$ cat src/rtl/sync_carrier_gen.sv
// sync_carrier_gen: multi-channel sawtooth/triangle carrier generator with phase offsets and sync pulses
// Ports: CLK/RST (async active-high); iEN count enable; iMODE 0=saw 1=tri; iPERIOD/iPHASE/iLOAD shadow load;
//        oCNT/oDIR/oSYNC per channel; oWRAP reference wrap pulse; oPENDING load waiting for a wrap.
// Optional: define EXT_SYNC_EN to add iEXT_SYNC, a synchronous restart of all counters.
module sync_carrier_gen #(
  parameter int WIDTH = 16,
  parameter int CHANNELS = 2,
  parameter int DEFAULT_PERIOD = 4000
)(
  input  logic                      CLK,
  input  logic                      RST,
  input  logic                      iEN,
  input  logic                      iMODE,
  input  logic [WIDTH-1:0]          iPERIOD,
  input  logic [CHANNELS*WIDTH-1:0] iPHASE,
  input  logic                      iLOAD,
`ifdef EXT_SYNC_EN
  input  logic                      iEXT_SYNC,
`endif
  output logic [CHANNELS*WIDTH-1:0] oCNT,
  output logic [CHANNELS-1:0]       oDIR,
  output logic [CHANNELS-1:0]       oSYNC,
  output logic                      oWRAP,
  output logic                      oPENDING
);
  typedef logic [WIDTH-1:0] w_t;
  typedef logic [WIDTH:0] dc_t;
  localparam w_t DEF_PE = w_t'(DEFAULT_PERIOD < 2 ? 2 : DEFAULT_PERIOD);
  // {dir,cnt} at a restart; triangle offsets past the peak land on the down-slope
  function automatic dc_t start_pos(w_t ph, w_t pe, logic tri_m);
    dc_t twice, lim, p;
    twice = {pe, 1'b0};
    lim = tri_m ? twice - dc_t'(1) : {1'b0, pe};
    p = {1'b0, ph} > lim ? lim : {1'b0, ph};
    return p > {1'b0, pe} ? {1'b0, w_t'(twice - p)} : {1'b1, p[WIDTH-1:0]};
  endfunction
  function automatic dc_t step(w_t c, logic d, w_t pe, logic tri_m);
    return !tri_m ? {1'b1, c == pe ? w_t'(0) : w_t'(c + 1'b1)}
         : d ? (c == pe ? {1'b0, w_t'(pe - 1'b1)} : {1'b1, w_t'(c + 1'b1)})
         : (c == w_t'(1) ? {1'b1, w_t'(0)} : {1'b0, w_t'(c - 1'b1)});
  endfunction
  function automatic logic is_sync(w_t c, w_t pe, logic tri_m);
    return tri_m ? c == w_t'(0) : c == pe;
  endfunction
  w_t per_q, pend_per, ref_cnt, a_pe, ld_per;
  w_t ph_q[CHANNELS], cnt_q[CHANNELS], a_ph[CHANNELS];
  dc_t ch_n[CHANNELS], ref_n;
  logic mode_q, pend_mode, pend_q, ref_dir, wrap_q, ext, apply, take, a_mode;
  logic [CHANNELS-1:0] dir_q, sync_q;
  logic [CHANNELS*WIDTH-1:0] pend_ph, ld_ph;
`ifdef EXT_SYNC_EN
  assign ext = iEXT_SYNC;
`else
  assign ext = 1'b0;
`endif
  // a load arriving in the wrap cycle bypasses the shadow registers
  always_comb begin
    apply = ext | (wrap_q & (pend_q | iLOAD));
    take = apply & (pend_q | iLOAD);
    ld_per = iLOAD ? iPERIOD : pend_per;
    ld_ph = iLOAD ? iPHASE : pend_ph;
    a_mode = take ? (iLOAD ? iMODE : pend_mode) : mode_q;
    a_pe = take ? (ld_per < w_t'(2) ? w_t'(2) : ld_per) : per_q;
    ref_n = apply ? {1'b1, w_t'(0)} : iEN ? step(ref_cnt, ref_dir, per_q, mode_q) : {ref_dir, ref_cnt};
    for (int i = 0; i < CHANNELS; i++) begin
      a_ph[i] = take ? ld_ph[i*WIDTH +: WIDTH] : ph_q[i];
      ch_n[i] = apply ? start_pos(a_ph[i], a_pe, a_mode)
              : iEN ? step(cnt_q[i], dir_q[i], per_q, mode_q) : {dir_q[i], cnt_q[i]};
    end
  end
  always_ff @(posedge CLK or posedge RST) begin
    if (RST) begin
      per_q <= DEF_PE;
      mode_q <= 1'b0;
      pend_q <= 1'b0;
      pend_per <= '0;
      pend_mode <= 1'b0;
      pend_ph <= '0;
      ref_cnt <= '0;
      ref_dir <= 1'b1;
      wrap_q <= 1'b0;
      dir_q <= '1;
      sync_q <= '0;
      for (int i = 0; i < CHANNELS; i++) begin
        ph_q[i] <= w_t'(i * DEFAULT_PERIOD / CHANNELS);
        cnt_q[i] <= w_t'(i * DEFAULT_PERIOD / CHANNELS);
      end
    end else begin
      per_q <= a_pe;
      mode_q <= a_mode;
      pend_q <= !apply & (pend_q | iLOAD);
      if (iLOAD) begin
        pend_per <= iPERIOD;
        pend_mode <= iMODE;
        pend_ph <= iPHASE;
      end
      {ref_dir, ref_cnt} <= ref_n;
      wrap_q <= !ext & iEN & is_sync(ref_n[WIDTH-1:0], a_pe, a_mode);
      for (int i = 0; i < CHANNELS; i++) begin
        ph_q[i] <= a_ph[i];
        cnt_q[i] <= ch_n[i][WIDTH-1:0];
        dir_q[i] <= ch_n[i][WIDTH];
        sync_q[i] <= !ext & iEN & is_sync(ch_n[i][WIDTH-1:0], a_pe, a_mode);
      end
    end
  end
  for (genvar g = 0; g < CHANNELS; g++) begin : g_out
    assign oCNT[g*WIDTH +: WIDTH] = cnt_q[g];
  end
  assign oDIR = dir_q;
  assign oSYNC = sync_q;
  assign oWRAP = wrap_q;
  assign oPENDING = pend_q;
endmodule
$ cat config.mk
export PLATFORM = asap7
export DESIGN_NAME = sync_carrier_gen
export DESIGN_NICKNAME = d
export VERILOG_FILES = /design/src/rtl/sync_carrier_gen.sv
export SDC_FILE = /design/constraint.sdc
export NUM_CORES = 1
export LEC_CHECK = 0
export BUFFER_PORTS_ARGS = -buffer_cell BUFx4_ASAP7_75t_R
export CAP_MARGIN = 20
export CELL_PAD_IN_SITES_DETAIL_PLACEMENT = 0
export CELL_PAD_IN_SITES_GLOBAL_PLACEMENT = 1
export CORE_ASPECT_RATIO = 0.6
export CORE_MARGIN = 3
export CORE_UTILIZATION = 45
export CORNER = BC
export DETAILED_ROUTE_END_ITERATION = 16
export GPL_TIMING_DRIVEN = 0
export PLACE_DENSITY = 0.88
export SYNTH_ARGS = -nofsm -noshare
export SYNTH_HDL_FRONTEND = slang
export SYNTH_SLANG_ARGS = --single-unit
$ cat constraint.sdc
# times in ps, capacitances in fF
create_clock -name CLK -period 1024 [get_ports CLK]
set_clock_uncertainty 5 [all_clocks]
set_input_delay 51.2 -clock CLK [delete_from_list [all_inputs] [get_ports CLK]]
set_output_delay 51.2 -clock CLK [all_outputs]
set_load 10 [all_outputs]
$ cat asap7_excerpts/config.mk
# Excerpt of asap7/config.mk
# The design's config.mk overrides what is set with ?=.
export DONT_USE_CELLS          = *x1p*_ASAP7* *xp*_ASAP7*
export DONT_USE_CELLS          += SDF* ICG*
export IO_PLACER_H             ?= M4
export IO_PLACER_V             ?= M5
export PLACE_DENSITY ?= 0.60
export MIN_ROUTING_LAYER       ?= M2
export MIN_CLK_ROUTING_LAYER   ?= M4
export MAX_ROUTING_LAYER       ?= M7
$ cat asap7_excerpts/tech.lef
# Excerpt of asap7/lef/asap7_tech_1x_201209.lef
LAYER M1
  TYPE ROUTING ;
  DIRECTION VERTICAL ;
  PITCH 0.036 ;
  WIDTH 0.018 ;
END M1
LAYER M2
  TYPE ROUTING ;
  DIRECTION HORIZONTAL ;
  WIDTH 0.018 ;
  PITCH 0.045 0.036 ;
END M2
LAYER M3
  TYPE ROUTING ;
  DIRECTION VERTICAL ;
  PITCH 0.036 ;
  WIDTH 0.018 ;
END M3
LAYER M4
  TYPE ROUTING ;
  DIRECTION HORIZONTAL ;
  PITCH 0.048 ;
  WIDTH 0.024 ;
END M4
LAYER M5
  TYPE ROUTING ;
  DIRECTION VERTICAL ;
  PITCH 0.048 ;
  WIDTH 0.024 ;
END M5
LAYER M6
  TYPE ROUTING ;
  DIRECTION HORIZONTAL ;
  PITCH 0.064 ;
  WIDTH 0.032 ;
END M6
LAYER M7
  TYPE ROUTING ;
  DIRECTION VERTICAL ;
  PITCH 0.064 ;
  WIDTH 0.032 ;
  TYPE ROUTING ;
  DIRECTION VERTICAL ;
END M7
# Excerpt of asap7/lef/asap7sc7p5t_28_R_1x_220121a.lef
SITE asap7sc7p5t
  CLASS CORE ;
  SIZE 0.054 BY 0.270 ;
END asap7sc7p5t
$ cat asap7_excerpts/setRC.tcl
# Excerpt of asap7/setRC.tcl
# Resistance in kohm and capacitance in fF, per um of wire. Final timing uses extracted values instead.
set_layer_rc -layer M2 -resistance 4.62311E-02 -capacitance 1.84542E-01
set_layer_rc -layer M3 -resistance 3.63251E-02 -capacitance 1.53955E-01
set_layer_rc -layer M4 -resistance 2.03083E-02 -capacitance 1.89434E-01
set_layer_rc -layer M5 -resistance 1.93005E-02 -capacitance 1.71593E-01
set_layer_rc -layer M6 -resistance 1.18619E-02 -capacitance 1.76146E-01
set_layer_rc -layer M7 -resistance 1.25311E-02 -capacitance 1.47030E-01
set_wire_rc -signal -resistance 3.23151E-02 -capacitance 1.73323E-01
set_wire_rc -clock -resistance 5.13971E-02 -capacitance 1.44549E-01
$ cat asap7_excerpts/cells.lib
/* Parts of the Liberty data used for synthesis and timing (excerpt, values as in the source).
   Cells: for some kinds of gate, the type with the most instances after synthesis of the first run.
   It also covers part of the worst setup path after synthesis of the first run. Some of that path's
   arcs have their delay table, with only the index points near the path's slews and loads. Where
   several tables fit an arc's edges, the slowest sets its delay; tables that set no delay on this
   path are left out. The other tables are samples, cut to their first index points. All files have
   the units and conditions of the first. Everything else is left out. */
/* asap7/lib/NLDM/asap7sc7p5t_AO_RVT_FF_nldm_211120.lib.gz */
library (asap7sc7p5t_AO_RVT_FF_nldm_211120) {
  delay_model : table_lookup;
  capacitive_load_unit (1,ff);
  leakage_power_unit : "1pW";
  time_unit : "1ps";
  voltage_unit : "1V";
  input_threshold_pct_fall : 50;
  input_threshold_pct_rise : 50;
  nom_temperature : 0;
  nom_voltage : 0.77;
  output_threshold_pct_fall : 50;
  output_threshold_pct_rise : 50;
  slew_lower_threshold_pct_fall : 10;
  slew_lower_threshold_pct_rise : 10;
  slew_upper_threshold_pct_fall : 90;
  slew_upper_threshold_pct_rise : 90;
  operating_conditions (PVT_0P77V_0C) {
    process : 1;
    temperature : 0;
    voltage : 0.77;
  }
  lu_table_template (delay_template_7x7_x1) {
    variable_1 : input_net_transition;
    variable_2 : total_output_net_capacitance;
  }
  power_lut_template (power_template_7x7_x1) {
    variable_1 : input_transition_time;
    variable_2 : total_output_net_capacitance;
  }
  cell (AO211x2_ASAP7_75t_R) {
    area : 0.23328;
    pin (Y) {
      direction : output;
      function : "(A1 * A2) + (B) + (C)";
      timing () {
        related_pin : "A2";
        timing_sense : positive_unate;
        timing_type : combinational;
        cell_rise (delay_template_7x7_x1) {
          index_1 ("5, 10, 20, 40");
          index_2 ("2.88, 5.76, 11.52");
          values ( \
            "22.9895, 27.558, 35.7007", \
            "23.9385, 28.5103, 36.6463", \
            "25.8262, 30.3513, 38.5315", \
            "29.1402, 33.7711, 41.9477" \
          );
        }
      }
    }
    pin (A1) {
      direction : input;
      capacitance : 0.99904;
    }
    pin (A2) {
      direction : input;
      capacitance : 0.946684;
    }
    pin (B) {
      direction : input;
      capacitance : 0.903784;
    }
    pin (C) {
      direction : input;
      capacitance : 0.944065;
    }
  }
  cell (AO21x1_ASAP7_75t_R) {
    area : 0.08748;
    leakage_power () {
      value : 82.0151;
    }
    pin (Y) {
      direction : output;
      function : "(A1 * A2) + (B)";
      internal_power () {
        related_pin : "B";
        when : "(!A1 * !A2)";
        rise_power (power_template_7x7_x1) {
          index_1 ("5, 10");
          index_2 ("0.72, 1.44, 2.88");
          values ( \
            "0.124563, 0.130423, 0.135505", \
            "0.118582, 0.123404, 0.128664" \
          );
        }
      }
    }
    pin (A1) {
      direction : input;
      capacitance : 0.620008;
    }
    pin (A2) {
      direction : input;
      capacitance : 0.634173;
    }
    pin (B) {
      direction : input;
      capacitance : 0.634463;
    }
  }
}
/* asap7/lib/NLDM/asap7sc7p5t_INVBUF_RVT_FF_nldm_220122.lib.gz */
library (asap7sc7p5t_INVBUF_RVT_FF_nldm_211120) {
  lu_table_template (delay_template_7x7_x1) {
    variable_1 : input_net_transition;
    variable_2 : total_output_net_capacitance;
  }
  cell (BUFx2_ASAP7_75t_R) {
    area : 0.0729;
    leakage_power () {
      value : 86.9786;
    }
    pin (Y) {
      direction : output;
      function : "A";
    }
    pin (A) {
      direction : input;
      capacitance : 0.577042;
    }
  }
  cell (BUFx3_ASAP7_75t_R) {
    area : 0.08748;
    pin (Y) {
      direction : output;
      function : "A";
      timing () {
        related_pin : "A";
        timing_sense : positive_unate;
        timing_type : combinational;
        cell_rise (delay_template_7x7_x1) {
          index_1 ("5, 10");
          index_2 ("5.76, 11.52");
          values ( \
            "16.1685, 21.4832", \
            "17.6644, 22.9715" \
          );
        }
      }
    }
    pin (A) {
      direction : input;
      capacitance : 0.693513;
    }
  }
  cell (INVx1_ASAP7_75t_R) {
    area : 0.04374;
    leakage_power () {
      value : 32.6162;
    }
    pin (Y) {
      direction : output;
      function : "!A";
    }
    pin (A) {
      direction : input;
      capacitance : 0.683716;
    }
  }
}
/* asap7/lib/NLDM/asap7sc7p5t_OA_RVT_FF_nldm_211120.lib.gz */
library (asap7sc7p5t_OA_RVT_FF_nldm_211120) {
  lu_table_template (delay_template_7x7_x1) {
    variable_1 : input_net_transition;
    variable_2 : total_output_net_capacitance;
  }
  power_lut_template (power_template_7x7_x1) {
    variable_1 : input_transition_time;
    variable_2 : total_output_net_capacitance;
  }
  cell (OA21x2_ASAP7_75t_R) {
    area : 0.10206;
    leakage_power () {
      value : 118.393;
    }
    pin (Y) {
      direction : output;
      function : "(A1 * B) + (A2 * B)";
      timing () {
        related_pin : "B";
        timing_sense : positive_unate;
        timing_type : combinational;
        when : "(A1 * !A2)";
        cell_rise (delay_template_7x7_x1) {
          index_1 ("40, 80");
          index_2 ("1.44, 2.88, 5.76");
          values ( \
            "21.713, 24.3251, 28.7729", \
            "25.7161, 28.3808, 32.8934" \
          );
        }
      }
      internal_power () {
        related_pin : "B";
        when : "(!A1 * A2)";
        rise_power (power_template_7x7_x1) {
          index_1 ("5, 10");
          index_2 ("1.44, 2.88");
          values ( \
            "0.2211, 0.231332", \
            "0.215092, 0.224645" \
          );
        }
      }
    }
    pin (A1) {
      direction : input;
      capacitance : 0.618357;
    }
    pin (A2) {
      direction : input;
      capacitance : 0.64849;
    }
    pin (B) {
      direction : input;
      capacitance : 0.636321;
    }
  }
}
/* asap7/lib/NLDM/asap7sc7p5t_SIMPLE_RVT_FF_nldm_211120.lib.gz */
library (asap7sc7p5t_SIMPLE_RVT_FF_nldm_250407) {
  lu_table_template (delay_template_7x7) {
    variable_1 : input_net_transition;
    variable_2 : total_output_net_capacitance;
  }
  cell (AND3x1_ASAP7_75t_R) {
    area : 0.08748;
    pin (Y) {
      direction : output;
      function : "(A * B * C)";
      timing () {
        related_pin : "A";
        timing_sense : positive_unate;
        timing_type : combinational;
        cell_rise (delay_template_7x7) {
          index_1 ("10, 20");
          index_2 ("2.88, 5.76");
          values ( \
            "24.3472, 32.3537", \
            "26.9087, 34.9106" \
          );
        }
      }
    }
    pin (A) {
      direction : input;
      capacitance : 0.653322;
    }
    pin (B) {
      direction : input;
      capacitance : 0.612447;
    }
    pin (C) {
      direction : input;
      capacitance : 0.645417;
    }
  }
  cell (FAx1_ASAP7_75t_R) {
    area : 0.20412;
    pin (CON) {
      direction : output;
      function : "(!A * !B) + (!A * !CI) + (!B * !CI)";
      timing () {
        related_pin : "CI";
        timing_sense : negative_unate;
        timing_type : combinational;
        when : "(A * !B)";
        cell_fall (delay_template_7x7) {
          index_1 ("10, 20");
          index_2 ("2.88, 5.76, 11.52");
          values ( \
            "21.48, 33.2613, 56.6808", \
            "24.4997, 36.3204, 59.7828" \
          );
        }
      }
    }
    pin (SN) {
      direction : output;
      function : "(A * B * !CI) + (A * !B * CI) + (!A * B * CI) + (!A * !B * !CI)";
    }
    pin (A) {
      direction : input;
      capacitance : 2.04328;
    }
    pin (B) {
      direction : input;
      capacitance : 2.24198;
    }
    pin (CI) {
      direction : input;
      capacitance : 1.65129;
    }
  }
  cell (NAND2x1_ASAP7_75t_R) {
    area : 0.08748;
    cell_leakage_power : 73.0228;
    leakage_power () {
      value : 73.0228;
    }
    pin (Y) {
      direction : output;
      function : "(!A) + (!B)";
    }
    pin (A) {
      direction : input;
      capacitance : 1.07898;
    }
    pin (B) {
      direction : input;
      capacitance : 1.08055;
    }
  }
  cell (XNOR2x2_ASAP7_75t_R) {
    area : 0.16038;
    pin (Y) {
      direction : output;
      function : "(A * B) + (!A * !B)";
      timing () {
        related_pin : "A";
        timing_sense : non_unate;
        timing_type : combinational;
        cell_rise (delay_template_7x7) {
          index_1 ("10, 20, 40, 80");
          index_2 ("1.44, 2.88, 5.76");
          values ( \
            "21.8907, 24.1635, 28.2302", \
            "23.9129, 26.1828, 30.26", \
            "26.8231, 29.0927, 33.1683", \
            "31.0096, 33.2846, 37.3655" \
          );
        }
      }
    }
    pin (A) {
      direction : input;
      capacitance : 1.08224;
    }
    pin (B) {
      direction : input;
      capacitance : 1.01434;
    }
  }
}
/* asap7/lib/NLDM/asap7sc7p5t_SEQ_RVT_FF_nldm_220123.lib */
library (asap7sc7p5t_SEQ_RVT_FF_nldm_220123) {
  lu_table_template (delay_template_7x7) {
    variable_1 : input_net_transition;
    variable_2 : total_output_net_capacitance;
  }
  cell (DFFASRHQNx1_ASAP7_75t_R) {
    area : 0.37908;
    pin (QN) {
      direction : output;
      function : "IQN";
      timing () {
        related_pin : "CLK";
        timing_sense : non_unate;
        timing_type : rising_edge;
        cell_fall (delay_template_7x7) {
          index_1 ("5, 10");
          index_2 ("0.72, 1.44, 2.88");
          values ( \
            "36.5224, 40.4407, 46.7566", \
            "38.0546, 41.9779, 48.2945" \
          );
        }
      }
    }
    pin (CLK) {
      direction : input;
      capacitance : 0.503152;
    }
    pin (D) {
      direction : input;
      capacitance : 0.623429;
    }
    pin (RESETN) {
      direction : input;
      capacitance : 0.802909;
    }
    pin (SETN) {
      direction : input;
      capacitance : 1.16446;
    }
    ff (IQN,IQNN) {
      clear : "!SETN";
      clocked_on : "CLK";
      next_state : "!D";
      preset : "!RESETN";
    }
  }
}
The excerpt's cells in the synthesized netlist of the first run
{"lib_cell": "AO21x1", "n": 236, "area_um2": 20.645}
{"lib_cell": "BUFx2", "n": 192, "area_um2": 13.997}
{"lib_cell": "INVx1", "n": 188, "area_um2": 8.223}
{"lib_cell": "NAND2x1", "n": 170, "area_um2": 14.872}
{"lib_cell": "OA21x2", "n": 154, "area_um2": 15.717}
{"lib_cell": "DFFASRHQNx1", "n": 153, "area_um2": 57.999}
{"lib_cell": "XNOR2x2", "n": 143, "area_um2": 22.934}
{"lib_cell": "AND3x1", "n": 100, "area_um2": 8.748}
{"lib_cell": "BUFx3", "n": 18, "area_um2": 1.575}
{"lib_cell": "AO211x2", "n": 13, "area_um2": 3.033}
{"lib_cell": "FAx1", "n": 2, "area_um2": 0.408}
{"lib_cell": "types not in the excerpt (41)", "n": 1125, "area_um2": 132.284}
{"lib_cell": "total", "n": 2494, "area_um2": 300.435}

Cell delays on the worst setup path before layout of the first run
OpenSTA, ideal clock, no wires.
{"block": "synth_path_start", "kind": "reg-to-reg", "launch_clk_at_ps": 0.0}
{"lib_cell": "DFFASRHQNx1", "pins": "CLK -> QN", "edges": "rise -> fall", "in_slew_ps": 0.0, "fanout": 1, "load_fF": 0.69, "arc_delay_ps": 34.8}
{"lib_cell": "BUFx3", "pins": "A -> Y", "edges": "fall -> fall", "in_slew_ps": 14.2, "fanout": 10, "load_fF": 6.71, "arc_delay_ps": 20.2}
{"lib_cell": "INVx1", "pins": "A -> Y", "edges": "fall -> rise", "in_slew_ps": 14.4, "fanout": 2, "load_fF": 10.64, "arc_delay_ps": 34.5}
{"lib_cell": "OA21x2", "pins": "B -> Y", "edges": "rise -> rise", "in_slew_ps": 64.7, "fanout": 2, "load_fF": 1.34, "arc_delay_ps": 24.0}
{"lib_cell": "BUFx3", "pins": "A -> Y", "edges": "rise -> rise", "in_slew_ps": 9.5, "fanout": 10, "load_fF": 7.12, "arc_delay_ps": 18.8}
{"lib_cell": "OA21x2", "pins": "A2 -> Y", "edges": "rise -> rise", "in_slew_ps": 17.3, "fanout": 3, "load_fF": 1.86, "arc_delay_ps": 19.3}
{"lib_cell": "BUFx2", "pins": "A -> Y", "edges": "rise -> rise", "in_slew_ps": 10.1, "fanout": 10, "load_fF": 5.63, "arc_delay_ps": 20.6}
{"lib_cell": "AND3x1", "pins": "A -> Y", "edges": "rise -> rise", "in_slew_ps": 19.6, "fanout": 8, "load_fF": 5.27, "arc_delay_ps": 33.5}
{"lib_cell": "AND3x1", "pins": "B -> Y", "edges": "rise -> rise", "in_slew_ps": 35.1, "fanout": 1, "load_fF": 0.94, "arc_delay_ps": 22.4}
{"lib_cell": "AO211x2", "pins": "A2 -> Y", "edges": "rise -> rise", "in_slew_ps": 10.9, "fanout": 9, "load_fF": 8.04, "arc_delay_ps": 31.9}
{"lib_cell": "XNOR2x2", "pins": "A -> Y", "edges": "rise -> rise", "in_slew_ps": 28.6, "fanout": 2, "load_fF": 1.22, "arc_delay_ps": 24.8}
{"lib_cell": "AND5x1", "pins": "A -> Y", "edges": "rise -> rise", "in_slew_ps": 8.7, "fanout": 4, "load_fF": 3.52, "arc_delay_ps": 33.4}
{"lib_cell": "(+9 left out)"}
{"lib_cell": "FAx1", "pins": "CI -> CON", "edges": "rise -> fall", "in_slew_ps": 12.6, "fanout": 3, "load_fF": 3.13, "arc_delay_ps": 23.3}
{"lib_cell": "OA221x2", "pins": "B2 -> Y", "edges": "fall -> fall", "in_slew_ps": 42.5, "fanout": 4, "load_fF": 3.77, "arc_delay_ps": 37.9}
{"lib_cell": "OA211x2", "pins": "A1 -> Y", "edges": "fall -> fall", "in_slew_ps": 15.9, "fanout": 1, "load_fF": 0.53, "arc_delay_ps": 22.9}
{"lib_cell": "AO221x1", "pins": "C -> Y", "edges": "fall -> fall", "in_slew_ps": 9.0, "fanout": 2, "load_fF": 1.84, "arc_delay_ps": 25.6}
{"lib_cell": "XNOR2x2", "pins": "B -> Y", "edges": "fall -> rise", "in_slew_ps": 14.2, "fanout": 1, "load_fF": 0.63, "arc_delay_ps": 21.6}
{"lib_cell": "AND4x1", "pins": "D -> Y", "edges": "rise -> rise", "in_slew_ps": 6.9, "fanout": 1, "load_fF": 0.97, "arc_delay_ps": 22.7}
{"lib_cell": "OA31x2", "pins": "A2 -> Y", "edges": "rise -> rise", "in_slew_ps": 12.7, "fanout": 3, "load_fF": 2.26, "arc_delay_ps": 23.1}
{"lib_cell": "XNOR2x2", "pins": "B -> Y", "edges": "rise -> rise", "in_slew_ps": 12.3, "fanout": 1, "load_fF": 0.52, "arc_delay_ps": 20.9}
{"lib_cell": "AND5x1", "pins": "C -> Y", "edges": "rise -> rise", "in_slew_ps": 6.6, "fanout": 1, "load_fF": 0.56, "arc_delay_ps": 27.9}
{"lib_cell": "AND5x1", "pins": "E -> Y", "edges": "rise -> rise", "in_slew_ps": 11.4, "fanout": 2, "load_fF": 1.22, "arc_delay_ps": 31.5}
{"lib_cell": "AND5x1", "pins": "A -> Y", "edges": "rise -> rise", "in_slew_ps": 15.2, "fanout": 1, "load_fF": 0.94, "arc_delay_ps": 27.8}
{"lib_cell": "AO211x2", "pins": "C -> Y", "edges": "rise -> rise", "in_slew_ps": 13.6, "fanout": 1, "load_fF": 0.62, "arc_delay_ps": 17.0}
{"block": "synth_path_end", "arrival_ps": 786.7, "required_time_ps": 1004.3, "path_slack_ps": 217.6}

==> metrics.log, run 1 <==
[metrics] overflow left after global routing: 0
[metrics] startpoint class of the critical path: flop
[metrics] wire per inst: 3.592 um
[metrics] Max H-tree Level: 4
[metrics] count of TritonRoute iterations in the first routing pass: 4
[metrics] clock network latency to the later pin of the worst-skew pair: 69 ps
[metrics] number of I/O port buffers: 89
[metrics] Yosys top cell area share: 19.31%
[metrics] post-CTS repair timing setup buffer count: 0
[metrics] number of top-level pins: 91
[metrics] total routed wirelength: 10.77 mm
[metrics] hold crit path type: in -> reg
[metrics] commonest non-fill, non-tap cell in the layout: BUFx2
[metrics] Relative slew margins: 61.37%
[metrics] slew at the pin closest to its max-slew limit: 123.6 ps
[metrics] synthesis warning total: 1
[metrics] RePlAce Congestion: 0.6942
[metrics] post-layout min period: 908.5 ps
[metrics] clk root buf: BUFx8
[metrics] max-capacitance violation count: 0
[metrics] setup total negative slack: 0 ps
[metrics] maximum number of pins on one net before global-route repair: 57
[metrics] largest family of logic cells by synthesized area: compound AO/OA/AOI/OAI gates
[metrics] Detail Route M4 WL: 2.610 mm
[metrics] Iteration-0 DRC Markers: 1,104
[metrics] clock tree from TritonCTS: built
[metrics] Detail Route M3 WL: 4.293 mm
[metrics] Avg Cell Area, Syn: 0.1205 um2
[metrics] final HPWL from detailed placement: 8.622 mm
[metrics] clk sinks: 153
[metrics] number of hold violations in the final report: 0
[metrics] Syn-to-layout area delta: 10.98%
[metrics] Compound-Gate Fraction of Synth Area: 32.28%
[metrics] setup repair after global routing missed its margin: false
[metrics] peak per-stage delay on the critical path: 62 ps
[metrics] clock slew at reported path FFs: 14 ps
[metrics] die span in x: 39.36 um
[metrics] effective utilization at floorplan: 45.75%
[metrics] commonest cells after routing, fill and taps aside: 239 x BUFx2, 236 x AO21x1, 187 x INVx1, 170 x NAND2x1, 154 x OA21x2
[metrics] Final Setup Violations: 0
[metrics] fraction of synthesis flops using an asynchronous set or reset pin: 100.0%
[metrics] worst path required time: 1066 ps
[metrics] area of the die: 1024 um2
[metrics] highest net fanout along the worst path: 10
[metrics] hold slack: 0.4260 ps
[metrics] Via density: 9.523
[metrics] number of DRC violations after detailed routing: 0
[metrics] vias in the first global route: 23,710
[metrics] WHS Path Cells: 2
[metrics] clock buffer depth: 2
[metrics] share of synthesized cell area in full adder, half adder and majority cells: 1.577%
[metrics] distinct cell type count after synthesis: 52
[metrics] master of the slowest instance on the critical path: AOI21x1
[metrics] post-route ant nets: 0
[metrics] area share of and/or/nand/nor cells after synthesis: 27.78%
[metrics] row count: 73
[metrics] antenna cells: 0
[metrics] proportion of layout cells with a drive suffix above 1: 40.48%
[metrics] Max Transition Viols Final: 0
[metrics] net count of the finished layout: 2,858
[metrics] result of the run: complete, no violations
[metrics] placement-stage cell area: 322.5 um2
[metrics] number of buffers created by CTS: 17
[metrics] sequential element share of the synthesized area: 19.31%
[metrics] global-route wire length before repair: 14.94 mm
[metrics] Routed M2 length: 3.546 mm
[metrics] height of the die: 26.01 um
[metrics] FF-to-FF path depth: 30
[metrics] Worst Path Arrival: 951 ps
[metrics] main flop type after synthesis: DFFASRHQNx1
[metrics] placeable core area: 656.7 um2
[metrics] register-to-register setup slack: 116 ps
[metrics] uppermost layer routed: M7
[metrics] top post-synthesis cells by area: DFFASRHQNx1 19%, XNOR2x2 7.6%, AO21x1 6.9%
[metrics] XOR/XNOR Fraction of Synth Area: 10.79%
[metrics] number of storage elements in the synthesis netlist: 153
[metrics] Worst Path Class, Setup: reg -> reg
[metrics] routed vias: 28,560
[metrics] largest area contributor in the synthesized netlist: DFFASRHQNx1
[metrics] overall global routing resource usage: 11.98%
[metrics] Synth Instances: 2,494
[metrics] nature of the critical path endpoint: flop
[metrics] final period utilization: 88.72%
[metrics] Max Freq: 1101 MHz
[metrics] post-synthesis instance area: 300.4 um2
[metrics] final non-filler cell area: 333.4 um2
[metrics] Filler Cell Count: 3,279
-- flip-flops by register name, indices dropped and copies added, names as in the netlist --
register   flops
ph_q          32
oWRAP          1
pend_ph       32
oDIR           2
per_q         16
ref_cnt       16
oPENDING       1
pend_mode      1
ref_dir        1
pend_per      16
oCNT          32
mode_q         1
oSYNC          2
-- Yosys cell counts (20+ instances only) --
| master | count |
|---|---|
| AND2x2 | 131 |
| AND3x1 | 100 |
| AND4x1 | 77 |
| AND5x1 | 36 |
| AO21x1 | 236 |
| AO221x1 | 41 |
| AO22x1 | 28 |
| AO32x1 | 30 |
| AOI211x1 | 22 |
| AOI21x1 | 59 |
| AOI22x1 | 26 |
| BUFx2 | 192 |
| DFFASRHQNx1 | 153 |
| INVx1 | 188 |
| MAJx2 | 33 |
| NAND2x1 | 170 |
| NOR2x1 | 100 |
| OA211x2 | 89 |
| OA21x2 | 154 |
| OA31x2 | 20 |
| OAI21x1 | 41 |
| OR2x2 | 68 |
| OR3x1 | 107 |
| OR4x1 | 39 |
| XNOR2x2 | 143 |
| XOR2x2 | 57 |
-- stage by stage --
stage               std cells  worst slack (ps)  util (%)
global route             2999             102.1     50.77
CTS                      2997             128.4     50.75
detailed placement       2921             110.0     49.11
finish                   2999             115.5     50.77
floorplan                2646             217.6         -
global placement         2918             113.7     48.96
-- logic make-up after synthesis --
family          after synthesis
simple gates                884
compound gates              813
buf+inv                     406
xor+xnor                    202
flops                       153
fa+ha+maj                    35
other cells                   1
-- routing by layer --
metal | up-vias | GRT usage (%)
M7 | - | 0.01647
M4 | 409 | 9.636
M5 | 64 | 1.933
M1 | 9445 | -
M6 | 2 | 0.3153
M3 | 3438 | 19.70
M2 | 15200 | 27.68
-- path summary, 6_finish.rpt --
path                                to   startpoint
min                        pend_ph[22]   iPHASE[22]
min reg2reg                pend_per[5]  pend_per[5]
max reg2reg                   oSYNC[0]     oPENDING
min in group asynchronous     ph_q[14]          RST
max in group asynchronous      ref_dir          RST
max                           oSYNC[0]     oPENDING
-- layout make-up --
type / count / area, um2 / share of cell area (%)
Tie cell: 153 / 6.692 / 2.007
Sequential cell: 153 / 58.00 / 17.39
Multi-Input combinational cell: 1934 / 217.6 / 65.26
Clock buffer: 18 / 5.380 / 1.614
Clock inverter: 14 / 2.202 / 0.6603
Timing Repair Buffer: 138 / 13.40 / 4.019
Buffer: 215 / 16.39 / 4.915
Inverter: 191 / 8.442 / 2.532
Tap cell: 183 / 5.336 / 1.600
-- timing repair --
item / in CTS / in global routing
hold buffers: 44 / 2
hold endpoints to repair: 35 / 2
gates resized for setup: 0 / 0
-- critical path: cells and delay by family, from the launching register on --
family / cells / cell delay [ps]
adders and majority gates: 1 / 27
xor gates and xnor gates: 2 / 44
DFF: 1 / 38
and+or+nand+nor: 9 / 276
AOI/OAI and AO/OA: 12 / 359
buffers and inverters: 6 / 125
Power of run 1 is left out: the tool's default activity adds up to more than one toggle a clock period on the data nets, which glitch-free logic cannot reach.
==> inputs of run 2 (changes only) <==
- BUFFER_PORTS_ARGS: -buffer_cell BUFx4_ASAP7_75t_R -> -buffer_cell BUFx3_ASAP7_75t_R
==> metrics.log, run 2 (synthesis results as in run 1) <==
[metrics] placeable core area: 656.7 um2 (unchanged)
[metrics] count of TritonRoute iterations in the first routing pass: 5 (+1)
[metrics] Detail Route M3 WL: 4.224 mm (-1.6%)
[metrics] wire per inst: 3.540 um (-1.4%)
[metrics] clock tree from TritonCTS: built
[metrics] Relative slew margins: 54.97% (-6.4 points)
[metrics] global-route wire length before repair: 14.97 mm (+0.24%)
[metrics] final HPWL from detailed placement: 8.586 mm (-0.42%)
[metrics] total area of multi-input combinational cells: 217.6 um2 (unchanged)
[metrics] clock buffer depth: 2 (unchanged)
[metrics] effective utilization at floorplan: 45.75% (unchanged)
[metrics] final std cells w/o fill: 3,019 (+0.67%)
[metrics] die span in x: 39.36 um (unchanged)
[metrics] Worst Path Arrival: 946 ps (-5 ps)
[metrics] overall global routing resource usage: 11.98% (about the same)
[metrics] height of the die: 26.01 um (unchanged)
[metrics] placement-stage cell area: 321.2 um2 (-0.40%)
[metrics] setup repair after global routing missed its margin: false
[metrics] final period utilization: 88.22% (-0.50 points)
[metrics] Max Transition Viols Final: 0 (unchanged)
[metrics] Final Setup Violations: 0 (unchanged)
[metrics] post-layout min period: 903.3 ps (-5.163 ps)
[metrics] Routed M2 length: 3.499 mm (-1.3%)
[metrics] total routed wirelength: 10.69 mm (-0.79%)
[metrics] number of I/O port buffers: 89 (unchanged)
[metrics] Detail Route M4 WL: 2.580 mm (-1.1%)
[metrics] highest net fanout along the worst path: 10 (unchanged)
[metrics] startpoint class of the critical path: flop
[metrics] number of DRC violations after detailed routing: 0 (unchanged)
[metrics] master of the slowest instance on the critical path: AOI21x1
[metrics] hold crit path type: in -> async
[metrics] antenna cells: 0 (unchanged)
[metrics] post-route ant nets: 0 (unchanged)
[metrics] Worst Path Class, Setup: reg -> reg
[metrics] nature of the critical path endpoint: flop
[metrics] net count of the finished layout: 2,878 (+0.70%)
[metrics] Syn-to-layout area delta: 10.91% (about the same)
[metrics] clock network latency to the later pin of the worst-skew pair: 68 ps (about the same)
[metrics] commonest non-fill, non-tap cell in the layout: BUFx2
[metrics] overflow left after global routing: 0 (unchanged)
[metrics] result of the run: complete, no violations
[metrics] final non-filler cell area: 333.2 um2 (about the same)
[metrics] clock slew at reported path FFs: 11 ps (-3 ps)
[metrics] worst path required time: 1067 ps (about the same)
[metrics] area of the die: 1024 um2 (unchanged)
[metrics] Max Freq: 1107 MHz (+0.57%)
[metrics] category of cells accounting for the largest share of critical-path delay: compound AO/OA/AOI/OAI gates
[metrics] Filler Cell Count: 3,408 (+3.9%)
[metrics] number of buffers created by CTS: 17 (unchanged)
[metrics] # placed instances: 2,921 (unchanged)
[metrics] Max H-tree Level: 4 (unchanged)
[metrics] max-capacitance violation count: 0 (unchanged)
[metrics] routed vias: 28,390 (-0.58%)
[metrics] clk sinks: 153 (unchanged)
[metrics] Final Core Density: 50.74% (about the same)
[metrics] proportion of layout cells with a drive suffix above 1: 40.90% (+0.42 points)
[metrics] slew at the pin closest to its max-slew limit: 144.1 ps (+20.47 ps)
[metrics] RePlAce Congestion: 0.6941 (about the same)
[metrics] number of hold violations in the final report: 0 (unchanged)
[metrics] Via density: 9.404 (-1.2%)
[metrics] clk root buf: BUFx8
[metrics] peak per-stage delay on the critical path: 59 ps (-3 ps)
[metrics] number of buffers and inverters on the critical path: 6 (unchanged)
[metrics] maximum number of pins on one net before global-route repair: 58 (+1.8%)
[metrics] post-CTS repair timing setup buffer count: 0 (unchanged)
[metrics] Sequential cell area: 58.00 um2 (unchanged)
[metrics] setup total negative slack: 0 ps (unchanged)
[metrics] row count: 73 (unchanged)
[metrics] number of top-level pins: 91 (unchanged)
[metrics] commonest cells after routing, fill and taps aside: 259 x BUFx2, 236 x AO21x1, 187 x INVx1, 170 x NAND2x1, 154 x OA21x2
[metrics] Iteration-0 DRC Markers: 860 (-22%)
[metrics] vias in the first global route: 23,840 (+0.56%)
## run 2: changes by cell type in the layout (fill, tap and decap cells not counted), sizes merged
cell / change
BUF: +23
CKINVDC: -3
## run 2: area by class of cell
class                           instances  share of cell area (%)
Inverter                              191                   2.533
Buffer                                215                   4.918
Clock buffer                           21                   1.790
Timing Repair Buffer                  158                   4.069
Tap cell                              183                   1.601
Multi-Input combinational cell       1934                   65.30
Clock inverter                         11                  0.3719
Tie cell                              153                   2.008
Sequential cell                       153                   17.41
## run 2: repair_timing
action	4_1_cts	5_1_grt
hold endpoints to repair	72	0
resized for setup	0	0
hold buffers	66	0
## run 2: worst paths after layout
path                       cells past startpoint  slack [ps]     endpoint   startpoint
max in group asynchronous                      6         851      ref_dir          RST
max reg2reg                                   30         121     oSYNC[0]     oPENDING
min reg2reg                                    1          36  pend_per[5]  pend_per[5]
max                                           30         121     oSYNC[0]     oPENDING
min in group CLK                               3           6   pend_ph[0]    iPHASE[0]
min                                            4           5     ph_q[14]          RST
## run 2: metal layers
| metal | up-vias | GRT usage, % | share of wire (%) |
|---|---|---|---|
| M3 | 3429 | 19.75 | 40 |
| M1 | 9485 | - | - |
| M4 | 374 | 8.613 | 24 |
| M5 | 64 | 2.150 | 2.5 |
| M2 | 15040 | 28.13 | 33 |
| M7 | - | 0 | 0 |
| M6 | 0 | 0.7416 | 1.1 |
## run 2: per-stage QoR
| stage | hold WS, ps | setup WS (ps) |
|---|---|---|
| global route | 2.815 | 100.5 |
| CTS | 0.5133 | 129.7 |
| floorplan | 33.08 | 217.6 |
| finish | 5.049 | 120.7 |
| detailed placement | 34.90 | 113.2 |
| global placement | 34.80 | 114.4 |
## run 2: worst register-to-register path: cells and delay by family, from the launching register on
family                     cells  stage delay (ps)
DFF                            1               38
and+or+nand+nor                9              281
adders and majority gates      1               27
buffers and inverters          6              129
AOI/OAI and AO/OA             12              359
xor gates and xnor gates       2               45
Power of run 2 is left out for the same reason.
==> inputs of run 3 (changes only) <==
- BUFFER_PORTS_ARGS: -buffer_cell BUFx3_ASAP7_75t_R -> default
- DONT_BUFFER_PORTS: default -> 1
- PLACE_DENSITY: 0.88 -> 0.87
- SKIP_LAST_GASP: default -> 1
==> metrics.log, run 3 (synthesis results as in run 1) <==
[metrics] result of the run: finished, violations left
[metrics] failing checks: hold timing
[metrics] Max Transition Viols Final: 0 (unchanged)
[metrics] maximum number of pins on one net before global-route repair: 57 (-1.7%)
[metrics] placement-stage cell area: 313.4 um2 (-2.4%)
[metrics] wire per inst: 3.619 um (+2.2%)
[metrics] nature of the critical path endpoint: flop
[metrics] FF-to-FF path depth: 32 (+6.7%)
[metrics] die span in x: 39.36 um (unchanged)
[metrics] Resize count post-CTS: 0 (unchanged)
[metrics] final non-filler cell area: 328.8 um2 (-1.3%)
[metrics] proportion of layout cells with a drive suffix above 1: 39.93% (-0.97 points)
[metrics] overflow left after global routing: 0 (unchanged)
[metrics] slew at the pin closest to its max-slew limit: 125.6 ps (-18.53 ps)
[metrics] placement-stage worst setup slack: 111.6 ps (-1.590 ps)
[metrics] routed vias: 28,420 (+0.11%)
[metrics] hold slack: -0.5459 ps (-5.595 ps)
[metrics] overall global routing resource usage: 11.91% (-0.066 points)
[metrics] Iteration-0 DRC Markers: 990 (+15%)
[metrics] Worst Path Class, Setup: reg -> reg
[metrics] clock buffer depth: 2 (unchanged)
[metrics] hold crit path type: in -> reg
[metrics] register-to-register setup slack: 93 ps (-28 ps)
[metrics] post-route ant nets: 0 (unchanged)
[metrics] clock network latency to the later pin of the worst-skew pair: 77 ps (+9 ps)
[metrics] master of the slowest instance on the critical path: OR5x1
[metrics] total routed wirelength: 10.76 mm (+0.68%)
[metrics] Relative slew margins: 60.76% (+5.8 points)
[metrics] count of TritonRoute iterations in the first routing pass: 5 (unchanged)
[metrics] number of top-level pins: 91 (unchanged)
[metrics] Syn-to-layout area delta: 9.454%
[metrics] startpoint class of the critical path: flop
[metrics] post-layout min period: 931.2 ps (+27.83 ps)
[metrics] net count of the finished layout: 2,832 (-1.6%)
[metrics] clock tree from TritonCTS: built
[metrics] final HPWL from detailed placement: 8.553 mm (-0.38%)
[metrics] max-capacitance violation count: 0 (unchanged)
[metrics] most used cell, CP: BUFx3
[metrics] antenna cells: 0 (unchanged)
[metrics] height of the die: 26.01 um (unchanged)
[metrics] commonest cells after routing, fill and taps aside: 304 x BUFx2, 236 x AO21x1, 187 x INVx1, 170 x NAND2x1, 154 x OA21x2
[metrics] highest net fanout along the worst path: 10 (unchanged)
[metrics] global-route wire length before repair: 14.91 mm (-0.42%)
[metrics] row count: 73 (unchanged)
[metrics] area of the die: 1024 um2 (unchanged)
[metrics] peak per-stage delay on the critical path: 53 ps (-6 ps)
[metrics] placeable core area: 656.7 um2 (unchanged)
[metrics] clock slew at reported path FFs: 11 ps (about the same)
[metrics] WHS Path Cells: 3
[metrics] final period utilization: 90.93% (+2.7 points)
[metrics] clk sinks: 153 (unchanged)
[metrics] Worst Path Arrival: 971 ps (+25 ps)
[metrics] Final Setup Violations: 0 (unchanged)
[metrics] number of buffers created by CTS: 17 (unchanged)
[metrics] Via density: 9.560 (+1.7%)
[metrics] number of buffers and inverters on the critical path: 9 (+3)
[metrics] final worst-path setup slack: 92.83 ps (-27.83 ps)
[metrics] number of DRC violations after detailed routing: 0 (unchanged)
[metrics] clk root buf: BUFx8
[metrics] setup total negative slack: 0 ps (unchanged)
[metrics] number of gates on the worst path with buffers counted: 32 (+6.7%)
[metrics] worst path required time: 1064 ps (-3 ps)
[metrics] category of cells accounting for the largest share of critical-path delay: compound AO/OA/AOI/OAI gates
[metrics] commonest non-fill, non-tap cell in the layout: BUFx2
[metrics] Max H-tree Level: 4 (unchanged)
[metrics] RePlAce Congestion: 0.6969 (+0.40%)
[metrics] number of hold violations in the final report: 1 (+1)
[metrics] effective utilization at floorplan: 45.75% (unchanged)
[metrics] vias in the first global route: 23,450 (-1.6%)
[metrics] setup repair after global routing missed its margin: false
[metrics] Max Freq: 1074 MHz (-3.0%)
[metrics] number of I/O port buffers: 0 (-100%)
run 3: timing repair:
| action | in CTS | in global routing |
|---|---|---|
| endpoints found under the hold margin | 146 | 16 |
| setup buffers | 0 | 0 |
| hold buffers | 93 | 16 |
| setup endpoints to repair | 0 | 0 |
run 3: path summary, 6_finish.rpt:
path	endpoint	from
max in group asynchronous	ref_dir	RST
max reg2reg	oSYNC[0]	oWRAP
min	pend_ph[20]	iPHASE[20]
max	oSYNC[0]	oWRAP
min reg2reg	pend_per[7]	pend_per[7]
min in group asynchronous	ph_q[14]	RST
run 3: area by class of cell:
class / instances / area (um2)
Clock buffer: 25 / 6.634
Inverter: 191 / 8.442
Timing Repair Buffer: 112 / 8.908
Buffer: 215 / 16.39
Fill cell: 3344 / 327.9
Tap cell: 183 / 5.336
Clock inverter: 7 / 0.8456
Sequential cell: 153 / 58.00
Multi-Input combinational cell: 1934 / 217.6
Tie cell: 153 / 6.692
run 3: layer usage:
layer  vias to the layer above  wire length (um)  track usage (%)
M1                        9390                 -                -
M2                       15060              3521            27.49
M3                        3444              4199            19.21
M4                         432              2582            9.478
M5                          96               304            2.267
M6                           4               149           0.8468
M7                           -                 2                0
run 3: worst reg2reg max path: cells and delay by family, from the launching register on:
family	cells	stage delay, ps
flip-flops	1	39
buffers and inverters	9	216
adder cells (fa/ha/maj)	1	28
AND/OR/NAND/NOR	8	253
AO/OA/AOI/OAI	12	313
XOR/XNOR	2	44
run 3: through the flow:
stage,cells,utilization (%),hold slack (ps)
6_report,2973,50.07,-0.5459
5_1_grt,2973,50.07,-0.1860
4_1_cts,2957,49.90,0.3603
3_5_place_dp,2832,47.73,35.15
3_3_place_gp,2829,47.57,34.55
2_1_floorplan,2646,-,33.08
Power of run 3 is left out for the same reason.
